===== config.mk =====
export PLATFORM = ihp-sg13g2
export DESIGN_NAME = cpu_run_ctrl
export DESIGN_NICKNAME = d
export VERILOG_FILES = /design/src/rtl/cpu_dbg_pkg.sv /design/src/rtl/cpu_run_ctrl.sv
export SDC_FILE = /design/constraint.sdc
export NUM_CORES = 1
export LEC_CHECK = 0
export BUFFER_PORTS_ARGS = -buffer_cell sg13g2_buf_2
export CAP_MARGIN = 20
export CORE_ASPECT_RATIO = 0.5
export CORE_MARGIN = 17
export CORE_UTILIZATION = 32
export CTS_CLUSTER_DIAMETER = 80
export DETAILED_ROUTE_END_ITERATION = 7
export GPL_TIMING_DRIVEN = 0
export MAX_ROUTING_LAYER = Metal4
export SLEW_MARGIN = 20
export SYNTH_ARGS = -nofsm -noshare
export SYNTH_HDL_FRONTEND = slang
export SYNTH_SLANG_ARGS = --single-unit

===== constraint.sdc =====
create_clock -name clk -period 1.7 [get_ports clk]
set_input_delay 0.085 -clock clk [delete_from_list [all_inputs] [get_ports clk]]
set_output_delay 0.085 -clock clk [all_outputs]
set_load 0.03 [all_outputs]

===== src/rtl/cpu_dbg_pkg.sv =====
// rtl/cpu_dbg_pkg.sv - shared types and encodings for the CPU run/halt/step controller
package cpu_dbg_pkg;

    // Debug sequencer states
    typedef enum logic [2:0] {
        ST_HALTED = 3'd0,
        ST_RUN    = 3'd1,
        ST_STEP   = 3'd2,
        ST_FAULT  = 3'd3,
        ST_PCRST  = 3'd4
    } dbg_state_t;

    // Host command encodings on cmd_op; 6 and 7 are accepted and ignored
    localparam logic [2:0] CMD_HALT     = 3'd0;
    localparam logic [2:0] CMD_RUN      = 3'd1;
    localparam logic [2:0] CMD_STEP     = 3'd2;
    localparam logic [2:0] CMD_SET_BP   = 3'd3;
    localparam logic [2:0] CMD_CLR_BP   = 3'd4;
    localparam logic [2:0] CMD_RESET_PC = 3'd5;

    // Highest decoded opcode index the datapath implements
    localparam int OPI_MAX = 22;

endpackage


===== src/rtl/cpu_run_ctrl.sv =====
// rtl/cpu_run_ctrl.sv - run/halt/single-step sequencer gating CPU architectural writes
module cpu_run_ctrl
    import cpu_dbg_pkg::*;
#(
    parameter int PC_W    = 8,
    parameter int CNT_W   = 16,
    parameter int OPI_MAX = cpu_dbg_pkg::OPI_MAX
) (
    input  logic             clk,
    input  logic             rst_n,
    input  logic             cmd_valid,
    output logic             cmd_ready,
    input  logic [2:0]       cmd_op,
    input  logic [PC_W-1:0]  cmd_arg,
    input  logic [PC_W-1:0]  pc,
    input  logic [4:0]       opi,
    input  logic             dec_pc_we,
    input  logic             dec_reg_write_en,
    input  logic             dec_flag_write_en,
    input  logic             dec_dmem_write_en,
    input  logic             dec_imem_we,
    output logic             pc_we,
    output logic             reg_write_en,
    output logic             flag_write_en,
    output logic             dmem_write_en,
    output logic             imem_we,
    output logic             pc_rst,
    output logic             halted,
    output logic             fault,
    output logic             bp_hit,
    output logic [CNT_W-1:0] instr_cnt
);

    dbg_state_t        r_state;
    dbg_state_t        w_next_state;
    logic [PC_W-1:0]   r_bp_addr;
    logic              r_bp_en;
    logic [PC_W-1:0]   r_step_cnt;
    logic              r_first_cyc;
    logic              r_bp_hit;
    logic [CNT_W-1:0]  r_instr_cnt;

    logic              w_active;
    logic              w_fault_trap;
    logic              w_bp_trap;
    logic              w_exec;
    logic              w_cmd_acc;
    logic              w_cmd_move;
    dbg_state_t        w_cmd_state;
    logic              w_set_first;
    logic              w_load_step;
    logic              w_bp_take;

    // Trap detection and command-driven next state; fault beats commands, commands beat breakpoint/step completion
    always_comb begin
        w_active     = (r_state == ST_RUN) || (r_state == ST_STEP);
        w_fault_trap = w_active && ({27'd0, opi} > 32'(OPI_MAX));
        w_bp_trap    = (r_state == ST_RUN) && r_bp_en && (pc == r_bp_addr)
                       && !r_first_cyc && !w_fault_trap;
        w_exec       = w_active && !w_fault_trap && !w_bp_trap;
        cmd_ready    = (r_state != ST_PCRST);
        w_cmd_acc    = cmd_valid && cmd_ready;

        w_cmd_move  = 1'b0;
        w_cmd_state = r_state;
        if (w_cmd_acc) begin
            case (cmd_op)
                CMD_HALT: begin
                    if (r_state != ST_FAULT) begin
                        w_cmd_move  = 1'b1;
                        w_cmd_state = ST_HALTED;
                    end
                end
                CMD_RUN: begin
                    if ((r_state == ST_HALTED) || (r_state == ST_STEP)) begin
                        w_cmd_move  = 1'b1;
                        w_cmd_state = ST_RUN;
                    end
                end
                CMD_STEP: begin
                    if (r_state == ST_HALTED) begin
                        w_cmd_move  = 1'b1;
                        w_cmd_state = ST_STEP;
                    end
                end
                CMD_RESET_PC: begin
                    w_cmd_move  = 1'b1;
                    w_cmd_state = ST_PCRST;
                end
                default: begin
                    w_cmd_move  = 1'b0;
                    w_cmd_state = r_state;
                end
            endcase
        end

        w_next_state = r_state;
        w_set_first  = 1'b0;
        w_load_step  = 1'b0;
        w_bp_take    = 1'b0;
        if (r_state == ST_PCRST) begin
            w_next_state = ST_HALTED;
        end else if (w_fault_trap) begin
            w_next_state = ST_FAULT;
        end else if (w_cmd_move) begin
            w_next_state = w_cmd_state;
            w_set_first  = (w_cmd_state == ST_RUN);
            w_load_step  = (w_cmd_state == ST_STEP);
        end else if (w_bp_trap) begin
            w_next_state = ST_HALTED;
            w_bp_take    = 1'b1;
        end else if ((r_state == ST_STEP) && w_exec && (r_step_cnt == PC_W'(1))) begin
            w_next_state = ST_HALTED;
        end
    end

    // State register
    always_ff @(posedge clk or negedge rst_n) begin
        if (!rst_n) begin
            r_state <= ST_HALTED;
        end else begin
            r_state <= w_next_state;
        end
    end

    // Breakpoint, step budget, resume marker, bp_hit pulse and retired-instruction counter
    always_ff @(posedge clk or negedge rst_n) begin
        if (!rst_n) begin
            r_bp_addr   <= '0;
            r_bp_en     <= 1'b0;
            r_step_cnt  <= '0;
            r_first_cyc <= 1'b0;
            r_bp_hit    <= 1'b0;
            r_instr_cnt <= '0;
        end else begin
            if (w_cmd_acc && (cmd_op == CMD_SET_BP)) begin
                r_bp_addr <= cmd_arg;
                r_bp_en   <= 1'b1;
            end else if (w_cmd_acc && (cmd_op == CMD_CLR_BP)) begin
                r_bp_en   <= 1'b0;
            end

            if (w_load_step) begin
                r_step_cnt <= (cmd_arg == '0) ? PC_W'(1) : cmd_arg;
            end else if ((r_state == ST_STEP) && w_exec) begin
                r_step_cnt <= r_step_cnt - PC_W'(1);
            end

            // The marker survives exactly one RUN cycle so the instruction at the breakpoint can retire on resume
            if (w_set_first) begin
                r_first_cyc <= 1'b1;
            end else if (r_state == ST_RUN) begin
                r_first_cyc <= 1'b0;
            end

            r_bp_hit <= w_bp_take;

            if (r_state == ST_PCRST) begin
                r_instr_cnt <= '0;
            end else if (w_exec) begin
                r_instr_cnt <= r_instr_cnt + CNT_W'(1);
            end
        end
    end

    assign pc_we         = dec_pc_we         & w_exec;
    assign reg_write_en  = dec_reg_write_en  & w_exec;
    assign flag_write_en = dec_flag_write_en & w_exec;
    assign dmem_write_en = dec_dmem_write_en & w_exec;
    assign imem_we       = dec_imem_we       & w_exec;
    assign pc_rst        = (r_state == ST_PCRST);
    assign halted        = (r_state == ST_HALTED);
    assign fault         = (r_state == ST_FAULT);
    assign bp_hit        = r_bp_hit;
    assign instr_cnt     = r_instr_cnt;

endmodule

After elaboration in Yosys (flattened, before gate mapping)
Index checks and enable logic that the tools add are counted.
{ "classes": {"addsub": 2, "n_lt_le_gt_ge": 1, "eq_ne": 15, "muxes": 34, "bitwise_logic": 5, "n_reduce_logical": 25} }
{ "ops": {"columns": ["cell", "n"], "rows": [
  ["$mux 16", 2],
  ["$mux 3", 9],
  ["$mux 8", 3],
  ["$mux 1", 18],
  ["$add 16x1->16 const B", 1],
  ["$eq 3x2->1 const B", 5],
  ["$logic_and 1x1->1", 12],
  ["$pmux 3 s4", 1],
  ["$eq 3x1->1 const B", 3],
  ["$eq 3x3->1 const B", 3],
  ["$eq 8x1->1 const B", 1],
  ["$eq 8x8->1", 1],
  ["$logic_not 8->1", 1],
  ["$reduce_bool 2->1", 4],
  ["$sub 8x1->8 const B", 1],
  ["$logic_not 3->1", 2],
  ["$and 1x1->1", 5],
  ["$gt 5x5->1 const B", 1],
  ["$reduce_bool 5->1", 1],
  ["$pmux 1 s4", 1],
  ["$logic_not 1->1", 3],
  ["$ne 3x2->1 const B", 1],
  ["$ne 3x3->1 const B", 1],
  ["$logic_or 1x1->1", 2]
]} }
{ "word_totals": {"reg_bits": 38, "inputBits": 32, "wordCells": 89} }

Depth between registers and ports, before layout
Gate-level depths: netlist (run 1).
{ "logic_depth": {"ltp_word": 14, "ltp_mapped": 8} }

Least setup slack after synthesis (run 1)
OpenSTA, ideal clock, no wires.
{ "synth_path": {"kind": "register -> register", "start": "register r_instr_cnt[0] (netlist: instr_cnt[0])", "end": "register r_instr_cnt[14] (netlist: instr_cnt[14])", "arrival_time_ns": 1.215, "required_ns": 1.582, "path_slack_ns": 0.367, "stages_incl_launch_ff": 6, "n_path_buf": 0, "synth_period_minus_slack_ns": 1.333, "cell_sequence": "dfrbpq_1 > and4_2 > and4_2 > and4_2 > nand4_1 > mux2_1"} }
{ "synth_between": {"elab_chain_cells": 3} }
{ "synth_lines": {"columns": ["item", "line_no", "text"], "rows": [
  ["start, declared", "cpu_run_ctrl.sv:41", "logic [CNT_W-1:0] r_instr_cnt;"],
  ["start signal, assigned", "cpu_run_ctrl.sv:161", "r_instr_cnt <= r_instr_cnt + CNT_W'(1);"],
  ["$add 16x1->16", "cpu_run_ctrl.sv:161", null],
  ["$mux 16", "cpu_run_ctrl.sv:160", "end else if (w_exec) begin"],
  ["$mux 16", "cpu_run_ctrl.sv:158", "if (r_state == ST_PCRST) begin"]
]} }
No other way between the ends. The select of a mux whose other input is x is not followed.
A chain may end at the register's enable or synchronous reset.

Final worst setup path (run 1)
{ "layout_path": {"start": "register r_state[1]", "end": "output port imem_we"} }
{ "layout_between": {"elab_chain_cells": 8, "elab_cells_between_ends": 13, "cone_classes": "2 x eq/ne; 1 x bitwise; 10 x reduce/logical"} }
{ "layout_lines": {"columns": ["item", "line_no", "text"], "rows": [
  ["start, declared", "cpu_run_ctrl.sv:34", "dbg_state_t r_state;"],
  ["start signal, assigned", "cpu_run_ctrl.sv:122", "r_state <= w_next_state;"],
  ["$eq 3x1->1 or $eq 3x2->1 (tied branches)", "cpu_run_ctrl.sv:56, cpu_run_ctrl.sv:58", null],
  ["$logic_and 1x1->1 or $logic_or 1x1->1 (tied branches)", "cpu_run_ctrl.sv:58, cpu_run_ctrl.sv:56", null],
  ["$logic_and 1x1->1 (on tied branches)", "cpu_run_ctrl.sv:58, cpu_run_ctrl.sv:57", null],
  ["$logic_and 1x1->1 or $logic_not 1->1 (tied branches)", "cpu_run_ctrl.sv:59, cpu_run_ctrl.sv:60", null],
  ["$logic_and 1x1->1", "cpu_run_ctrl.sv:59", "&& !r_first_cyc && !w_fault_trap;"],
  ["$logic_not 1->1", "cpu_run_ctrl.sv:60", "w_exec = w_active && !w_fault_trap && !w_bp_trap;"],
  ["$logic_and 1x1->1 *", "cpu_run_ctrl.sv:60", null],
  ["$and 1x1->1 *", "cpu_run_ctrl.sv:170", "assign imem_we = dec_imem_we & w_exec;"],
  ["end, declared", "cpu_run_ctrl.sv:26", "output logic imem_we,"]
]} }
Mark *: on every way between the ends. The rest lies on a longest branch, timed or not.

==> results of run 1 <==
area by class of cell:
cell class              instances  area, sq um
clock inverters                 2         10.9
plain buffers                  15          180
repair buffers                 77          691
inverters                      10         54.4
multi-input cells             194         2200
clock buffers                   9          212
fillers                       812         7750
flip-flops and latches         38         1860
per-layer routing:
layer | up-vias | wire [um]
Metal5 | - | 0
Metal3 | 39 | 3460
Metal2 | 983 | 5430
Metal1 | 1114 | -
Metal4 | 0 | 220
power breakdown:
part | switching (mW) | internal (mW) | total [mW]
clock | 0.242 | 0.391 | 0.634
sequential | 0.129 | 1.56 | 1.68
combinational | 0.593 | 0.535 | 1.13
total | 0.964 | 2.48 | 3.45
sequential cells by signal (all words and copies together), names as in the netlist:
name / cells
r_state: 3
instr_cnt: 16
r_bp_en: 1
bp_hit: 1
r_first_cyc: 1
r_bp_addr: 8
r_step_cnt: 8
per-stage QoR:
step                hold WS [ps]  util, %  worst slack, ps  cells
global placement             290     37.1              377    314
floorplan                    180        -              367    258
global route                93.7     40.2            -3.64    345
CTS                          100     39.8             15.6    341
detailed placement           284     38.0            -92.8    330
finish                       103     40.2              128    345
cell usage in the layout (no fill, tap or decap), types with 12 or more instances in the layout:
cell type and instances:
xor2_1 14, dfrbpq_1 38, inv_1 12, buf_1 17, mux2_1 22, buf_2 66, and2_1 13, a21oi_1 14
nor2_1 16, o21ai_1 19
worst min path at each step:
stage | depth (start not counted) | end
after floorplan | 0 | bp_hit
after global placement | 2 | r_bp_addr[0]
after detailed placement | 1 | r_state[2]
after CTS | 1 | r_state[2]
after global routing | 1 | r_state[2]
final | 1 | r_state[2]
cell families (layout without fill, tap and decap cells):
| family | count (synthesis) | in the layout | synth area share (%) |
|---|---|---|---|
| and+or+nand+nor | 113 | 113 | 26.3 |
| AOI/OAI and AO/OA | 42 | 42 | 9.63 |
| DFF | 38 | 38 | 43.4 |
| buffers and inverters | 26 | 113 | 5.62 |
| muxes | 22 | 22 | 9.30 |
| xor gates and xnor gates | 17 | 17 | 5.75 |
repair_timing:
action,in CTS,in global routing
setup endpoints to repair,14,14
cloned,0,0
setup buffers,0,5
hold endpoints to repair,0,0
resized for setup,6,7
pin swaps,0,3
==> reports/metrics.yaml, run 1 <==
logic_synthesis:
  syn_avg_cell_area_sq_um: 16.6
  synth_area_sq_um: 4290
  synth_top_area_share_pct: 43.4
  yosysMostFrequentCell: "dfrbpq_1"
  yosysTopAreaCell: "dfrbpq_1"
  mappedNetlistNets: 290
  ys_types: 31
  syn_inst: 258
  netlist_top_cells_area: "dfrbpq_1 43%, mux2_1 9.3%, xor2_1 4.7%, o21ai_1 4.0%, a21oi_1 3.0%"
  ys_seq_area_share_pct: 43.4
  ys_ff_latch: 38
  ys.flop_type: "dfrbpq_1"
  ys_warn_count: 1
  ys_top_cells_by_count: "38 x dfrbpq_1, 22 x mux2_1, 19 x o21ai_1, 17 x nor2_1"
pwr:
  max-vdd-ir-drop_mv: 4.58
  p_leak_nw: 514
  powerDensity_nw_per_um2: 662
  total_power_mw: 3.45
timing:
  setup_viol: 0
  timing.fmax_mhz: 636
  tightest_slew_ps: 552
  drv_fanout: 0
  relSlewSlack_pct: 78.0
  final_hold_viol_count: 0
  skew_ps: 3.15
  setup_tns_ps: 0
  finalMaxSlewViolations: 0
  fin_crit_ps: 1570
  post-route-period-util_pct: 92.5
setup_path:
  crit_buf_inv: 5
  crit_slowest_cell: "dfrbpq_1"
  cp-endpoint: "imem_we"
  crit_path_end_kind: "output port"
  critPathLaunch: "r_state[1]"
  critical_path_arrival_ps: 1490
  timing.critical_path.mode_cell: "buf_2"
  timing.reg2reg.worst_path_depth: 10
  cp_top_family: "buffers and inverters"
  cp.required_ps: 1620
  setup.worst_path.class: "flip-flop to output port"
  start_kind: "flip-flop"
  slowest_delay_ps: 190
  rr_startpoint: "r_state[2]"
  cp_num_cells: 9
  rrSetupSlack_ps: 130
  path_cells: "buf_4, buf_2, xnor2_1, nor4_2, buf_2, buf_4, and2_2, and2_1, buf_2"
  worstPathMaxFanout: 8
  r2r-end: "instr_cnt[14]"
die:
  placementRows: 21
  die-width_um: 198
  io_pins: 58
  dieHeight_um: 116
  die-area_sq_um: 22900
  tap_cells: 0
  start_util_pct: 33.1
  design.core.area_sq_um: 13000
global_route:
  gr-usage-metal4_pct: 0.213
  grt_first_pass_wirelength_um: 14700
  grt_max_degree: 9
  grt_use_total_pct: 7.55
  grt_util_metal3_pct: 7.60
  grtUsagemetal2_pct: 14.8
  grt_pass1_vias: 2271
  antenna_found_initial: 0
  busiest_layer: "Metal2"
  overflow: 0
layout:
  drive_gt1_share_pct: 26.7
  final_net_count: 377
  area_growth_pct: 21.3
  n_antenna_cell: 0
  fin_area_sq_um: 5210
detailed_routing:
  route.vias.total: 2136
  antenna_left: 0
  wl_per_cell_um: 26.4
  initialDrtViolationCount: 127
  drt_pass1_iterations: 4
  wl_um: 9110
  drc: 0
  viasPerCell: 6.19
placed_design:
  place_area_sq_um: 4920
  place_congestion: 0.533
  hpwl_um: 7150
  port_buffers: 56
clocking:
  h-tree-depth: 3
  cts.reportedPaths.clkPinSlew_ps: 30
  cts_buffer_depth: 2
  insertion_delay_ps: 170
  clockRootBuffer: "buf_8"
  numCtsBuffers: 9
  clock-sinks: 38
  cts_tree: "built"
  hold_buffers: 0
min_path:
  hold_class: "primary input to async pin"
status:
  outcome: "complete, no violations"
flow_run:
  drv_cap: 0
Power figures use the tool's default switching activity.
==> run 2: changes to the inputs <==
--- a/config.mk
+++ b/config.mk
@@ -7,7 +7,7 @@
 export LEC_CHECK = 0
 export BUFFER_PORTS_ARGS = -buffer_cell sg13g2_buf_2
 export CAP_MARGIN = 20
-export CORE_ASPECT_RATIO = 0.5
+export CORE_ASPECT_RATIO = 0.9
 export CORE_MARGIN = 17
 export CORE_UTILIZATION = 32
 export CTS_CLUSTER_DIAMETER = 80
==> reports/metrics.yaml, run 2 (synthesis gave the netlist of run 1 again) <==
status:
  outcome: "complete, no violations"
clocking:
  clockRootBuffer: "buf_4"
  h-tree-depth: 3
  insertion_delay_ps: 230
  numCtsBuffers: 9
  cts_buffer_depth: 2
  cts_tree: "built"
  cts.reportedPaths.clkPinSlew_ps: 40
  clock-sinks: 38
layout:
  fillers: 811
  final_util_pct: 39.8
  largest_reg_flops: 16
  seqCellArea_sq_um: 1860
  area_growth_pct: 19.1
  final_net_count: 376
  n_antenna_cell: 0
  multi_input_area_sq_um: 2200
  mostFrequentLayoutCells: "67 x buf_2, 38 x dfrbpq_1, 22 x mux2_1"
  layoutNonFillerInstCount: 344
  final_common_cell: "buf_2"
  drive_gt1_share_pct: 26.7
  fin_area_sq_um: 5110
global_route:
  antenna_found_initial: 0
  grt_pass1_vias: 2105
  overflow: 0
  grt_use_total_pct: 7.66
  grt_max_degree: 9
  grt_first_pass_wirelength_um: 13700
pwr:
  powerDensity_nw_per_um2: 624
  p_leak_nw: 511
  max-vdd-ir-drop_mv: 7.69
placed_design:
  port_buffers: 56
  place_congestion: 0.609
  dp_cells: 330
  hpwl_um: 7000
  place_area_sq_um: 4920
die:
  design.core.area_sq_um: 12900
  start_util_pct: 33.4
  io_pins: 58
  placementRows: 28
  tap_cells: 0
  die-width_um: 156
  dieHeight_um: 144
  die-area_sq_um: 22500
detailed_routing:
  wl_metal3_um: 4250
  initialDrtViolationCount: 134
  wl_metal4_um: 70
  antenna_left: 0
  wl_um: 8810
  viasPerCell: 5.94
  route.vias.total: 2045
  wl_per_cell_um: 25.6
  drc: 0
  drt_pass1_iterations: 4
  metal2_length_um: 4490
timing:
  fin_crit_ps: 1550
  finalMaxSlewViolations: 0
  tightest_slew_ps: 554
  setup_viol: 0
  rsz0062_at_grt: "no"
  setup_tns_ps: 0
  timing.fmax_mhz: 644
  final_hold_viol_count: 0
  relSlewSlack_pct: 77.9
  drv_fanout: 0
  skew_ps: 5.87
  post-route-period-util_pct: 91.3
flow_run:
  drv_cap: 0
setup_path:
  critPathLaunch: "r_state[2]"
  rr_startpoint: "r_state[2]"
  crit_path_end_kind: "flip-flop"
  critical_path_arrival_ps: 1660
  start_kind: "flip-flop"
  cp.required_ps: 1810
  r2r-end: "instr_cnt[8]"
  timing.reg2reg.worst_path_depth: 11
  cp-endpoint: "instr_cnt[8]"
  worstPathMaxFanout: 8
  rrSetupSlack_ps: 150
  setup.worst_path.class: "flip-flop to flip-flop"
min_path:
  hold_class: "primary input to flip-flop"
run 2: per-layer routing:
layer | global-route usage [%] | share of wire, % | vias to the layer above
Metal1 | - | - | 1111
Metal3 | 9.24 | 48 | 17
Metal4 | 0 | 0.79 | 0
Metal5 | - | 0 | -
Metal2 | 13.2 | 51 | 917
run 2: repair_timing:
item / CTS / global route
setup endpoints to repair: 14 / 14
resized for setup: 5 / 7
setup buffers: 2 / 2
pin swaps: 2 / 3
hold buffers: 0 / 0
run 2: power by group:
part           internal, mW  switching, mW
Combinational         0.530          0.581
Sequential             1.55          0.125
Clock                 0.197          0.208
Total                  2.28          0.913
run 2: through the flow:
stage	power [mW]	hold slack (ps)	setup slack, ps
global placement	2.72	281	333
finish	3.19	58.1	148
global route	3.37	38.3	2.82
detailed placement	2.77	297	-39.8
floorplan	2.44	180	367
CTS	3.18	47.9	11.3
run 2: how the worst min path moves through the flow:
stage               start      endpoint  slack [ps]  cells past startpoint
2_1_floorplan       rst_n        bp_hit         180                      0
3_3_place_gp   cmd_arg[0]  r_bp_addr[0]         280                      2
3_5_place_dp   cmd_arg[0]  r_bp_addr[0]         300                      2
4_1_cts        cmd_arg[0]  r_bp_addr[0]          50                      2
5_1_grt        cmd_arg[0]  r_bp_addr[0]          40                      2
6_report       cmd_arg[0]  r_bp_addr[0]          60                      2
run 2: worst max-delay path, cell delays in order, from the launching register on:
cell	delay, ps
dfrbpq_1	200
buf_8	90
buf_2	110
inv_1	80
and4_1	170
and4_1	180
buf_2	90
buf_2	120
buf_2	110
buf_4	120
o21ai_1	90
a21oi_1	70
run 2: layout make-up:
class / instances / share of cell area (%)
sequential: 38 / 36.4
clock buffer: 9 / 2.56
clock inverter: 2 / 0.213
inverter: 10 / 1.06
timing repair buffer: 76 / 13.3
multi-input combinational: 194 / 43.0
buffer: 15 / 3.51
==> run 3: changes to the inputs <==
--- a/config.mk
+++ b/config.mk
@@ -7,7 +7,7 @@
 export LEC_CHECK = 0
 export BUFFER_PORTS_ARGS = -buffer_cell sg13g2_buf_2
 export CAP_MARGIN = 20
-export CORE_ASPECT_RATIO = 0.9
+export CORE_ASPECT_RATIO = 1.1
 export CORE_MARGIN = 17
 export CORE_UTILIZATION = 32
 export CTS_CLUSTER_DIAMETER = 80
==> constraint.sdc (replaced) <==
create_clock -name clk -period 1.3 [get_ports clk]
set_input_delay 0.065 -clock clk [delete_from_list [all_inputs] [get_ports clk]]
set_output_delay 0.065 -clock clk [all_outputs]
set_load 0.03 [all_outputs]
==> reports/metrics.yaml, run 3 (synthesis gave the netlist of run 1 again) <==
setup_path:
  crit_path_end_kind: "output port"
  critical_path_arrival_ps: 1310
  cp-endpoint: "flag_write_en"
  worstPathMaxFanout: 6
  setup.worst_path.class: "flip-flop to output port"
  r2r-end: "r_step_cnt[2]"
  timing.reg2reg.worst_path_depth: 9
  rrSetupSlack_ps: -10
  start_kind: "flip-flop"
  cp.required_ps: 1240
  rr_startpoint: "r_state[1]"
  critPathLaunch: "r_state[1]"
die:
  tap_cells: 0
  start_util_pct: 33.3
  io_pins: 58
  die-width_um: 144
  dieHeight_um: 155
  die-area_sq_um: 22500
  placementRows: 31
  design.core.area_sq_um: 12900
pwr:
  powerDensity_nw_per_um2: 828
  max-vdd-ir-drop_mv: 7.46
  total_power_mw: 4.67
  p_leak_nw: 491
clocking:
  cts_tree: "built"
  clock-sinks: 38
  clockRootBuffer: "buf_4"
  numCtsBuffers: 9
  cts_buffer_depth: 2
  h-tree-depth: 3
  insertion_delay_ps: 230
  cts.reportedPaths.clkPinSlew_ps: 40
layout:
  n_antenna_cell: 0
  final_common_cell: "buf_2"
  final_util_pct: 43.7
  largest_reg_flops: 16
  drive_gt1_share_pct: 29.5
  final_net_count: 396
  mostFrequentLayoutCells: "54 x buf_2, 39 x buf_1, 30 x dfrbpq_1"
  area_growth_pct: 31.2
  fin_area_sq_um: 5630
  layoutNonFillerInstCount: 369
min_path:
  hold_start: "cmd_arg[0]"
  hold_class: "primary input to flip-flop"
detailed_routing:
  wl_um: 9220
  route.vias.total: 2163
  antenna_left: 0
  wl_per_cell_um: 25.0
  initialDrtViolationCount: 122
  drc: 0
  viasPerCell: 5.86
  drt_pass1_iterations: 4
placed_design:
  place_area_sq_um: 4920
  hpwl_um: 7040
  port_buffers: 56
  dp_cells: 330
  place_congestion: 0.671
timing:
  final_hold_viol_count: 0
  tightest_slew_ps: 240
  drv_fanout: 0
  worst_slack_ps: -76.8
  finalMaxSlewViolations: 0
  timing.fmax_mhz: 726
  relSlewSlack_pct: 90.4
  setup_viol: 14
  fin_crit_ps: 1380
  post-route-period-util_pct: 106
  rsz0062_at_grt: "yes"
  skew_ps: 7.56
global_route:
  grt_pass1_vias: 2138
  antenna_found_initial: 0
  grt_use_total_pct: 7.90
  grt_max_degree: 9
  overflow: 0
  grt_first_pass_wirelength_um: 14200
status:
  outcome: "complete, but fails checks"
  failed_checks: "negative setup slack"
flow_run:
  drv_cap: 0
-- run 3: cell count changes in the layout (fill, tap and decap cells not counted), moves of 3 or more --
cell	delta
buf_1	+23
buf_2	-13
buf_8	+16
dfrbpq_1	-8
dfrbpq_2	+8
nor4_1	-3
nor4_2	+3
-- run 3: worst max-delay path: stages, from the launching register on --
cell,delay [ps]
dfrbpq_2,200
buf_8,80
xnor2_1,120
nor4_2,130
buf_2,130
buf_8,80
and2_2,130
and2_1,120
buf_8,90
-- run 3: how the worst min path moves through the flow --
stage,cells after the start,end,slack [ps]
final,2,r_bp_addr[0],40
after CTS,2,r_bp_addr[0],30
after floorplan,0,bp_hit,160
after detailed placement,2,r_bp_addr[0],270
after global placement,2,r_bp_addr[0],270
after global routing,2,r_bp_addr[0],10
-- run 3: per-layer routing --
layer   vias up  global-route usage (%)  wire length (um)
Metal1     1168                       -                 -
Metal2      973                    15.2              5160
Metal3       22                    8.33              3960
Metal4        0                       0               103
Metal5        -                       -                 0
-- run 3: what timing repair did --
item / 4_1_cts / 5_1_grt
resized for setup: 49 / 15
setup endpoints to repair: 42 / 32
hold buffers: 0 / 0
setup buffers: 18 / 14
pin swaps: 15 / 16
-- run 3: where the power goes --
group	internal [mW]	switching (mW)
registers	2.05	0.175
clock network	0.301	0.275
logic	0.999	0.866
-- run 3: final cells by class --
cell class,instances,area [sq um]
plain buffers,11,189
flip-flops and latches,38,1880
clock inverters,2,10.9
multi-input cells,194,2240
clock buffers,14,167
inverters,10,79.8
fillers,797,7250
repair buffers,100,1080
-- run 3: per-stage QoR --
step	setup slack [ps]	hold WS [ps]	setup TNS, ps
global placement	-67.0	266	-763
finish	-76.8	35.9	-406
global route	-177	11.9	-2040
CTS	-91.0	28.0	-408
floorplan	41.4	160	0
detailed placement	-421	275	-7370
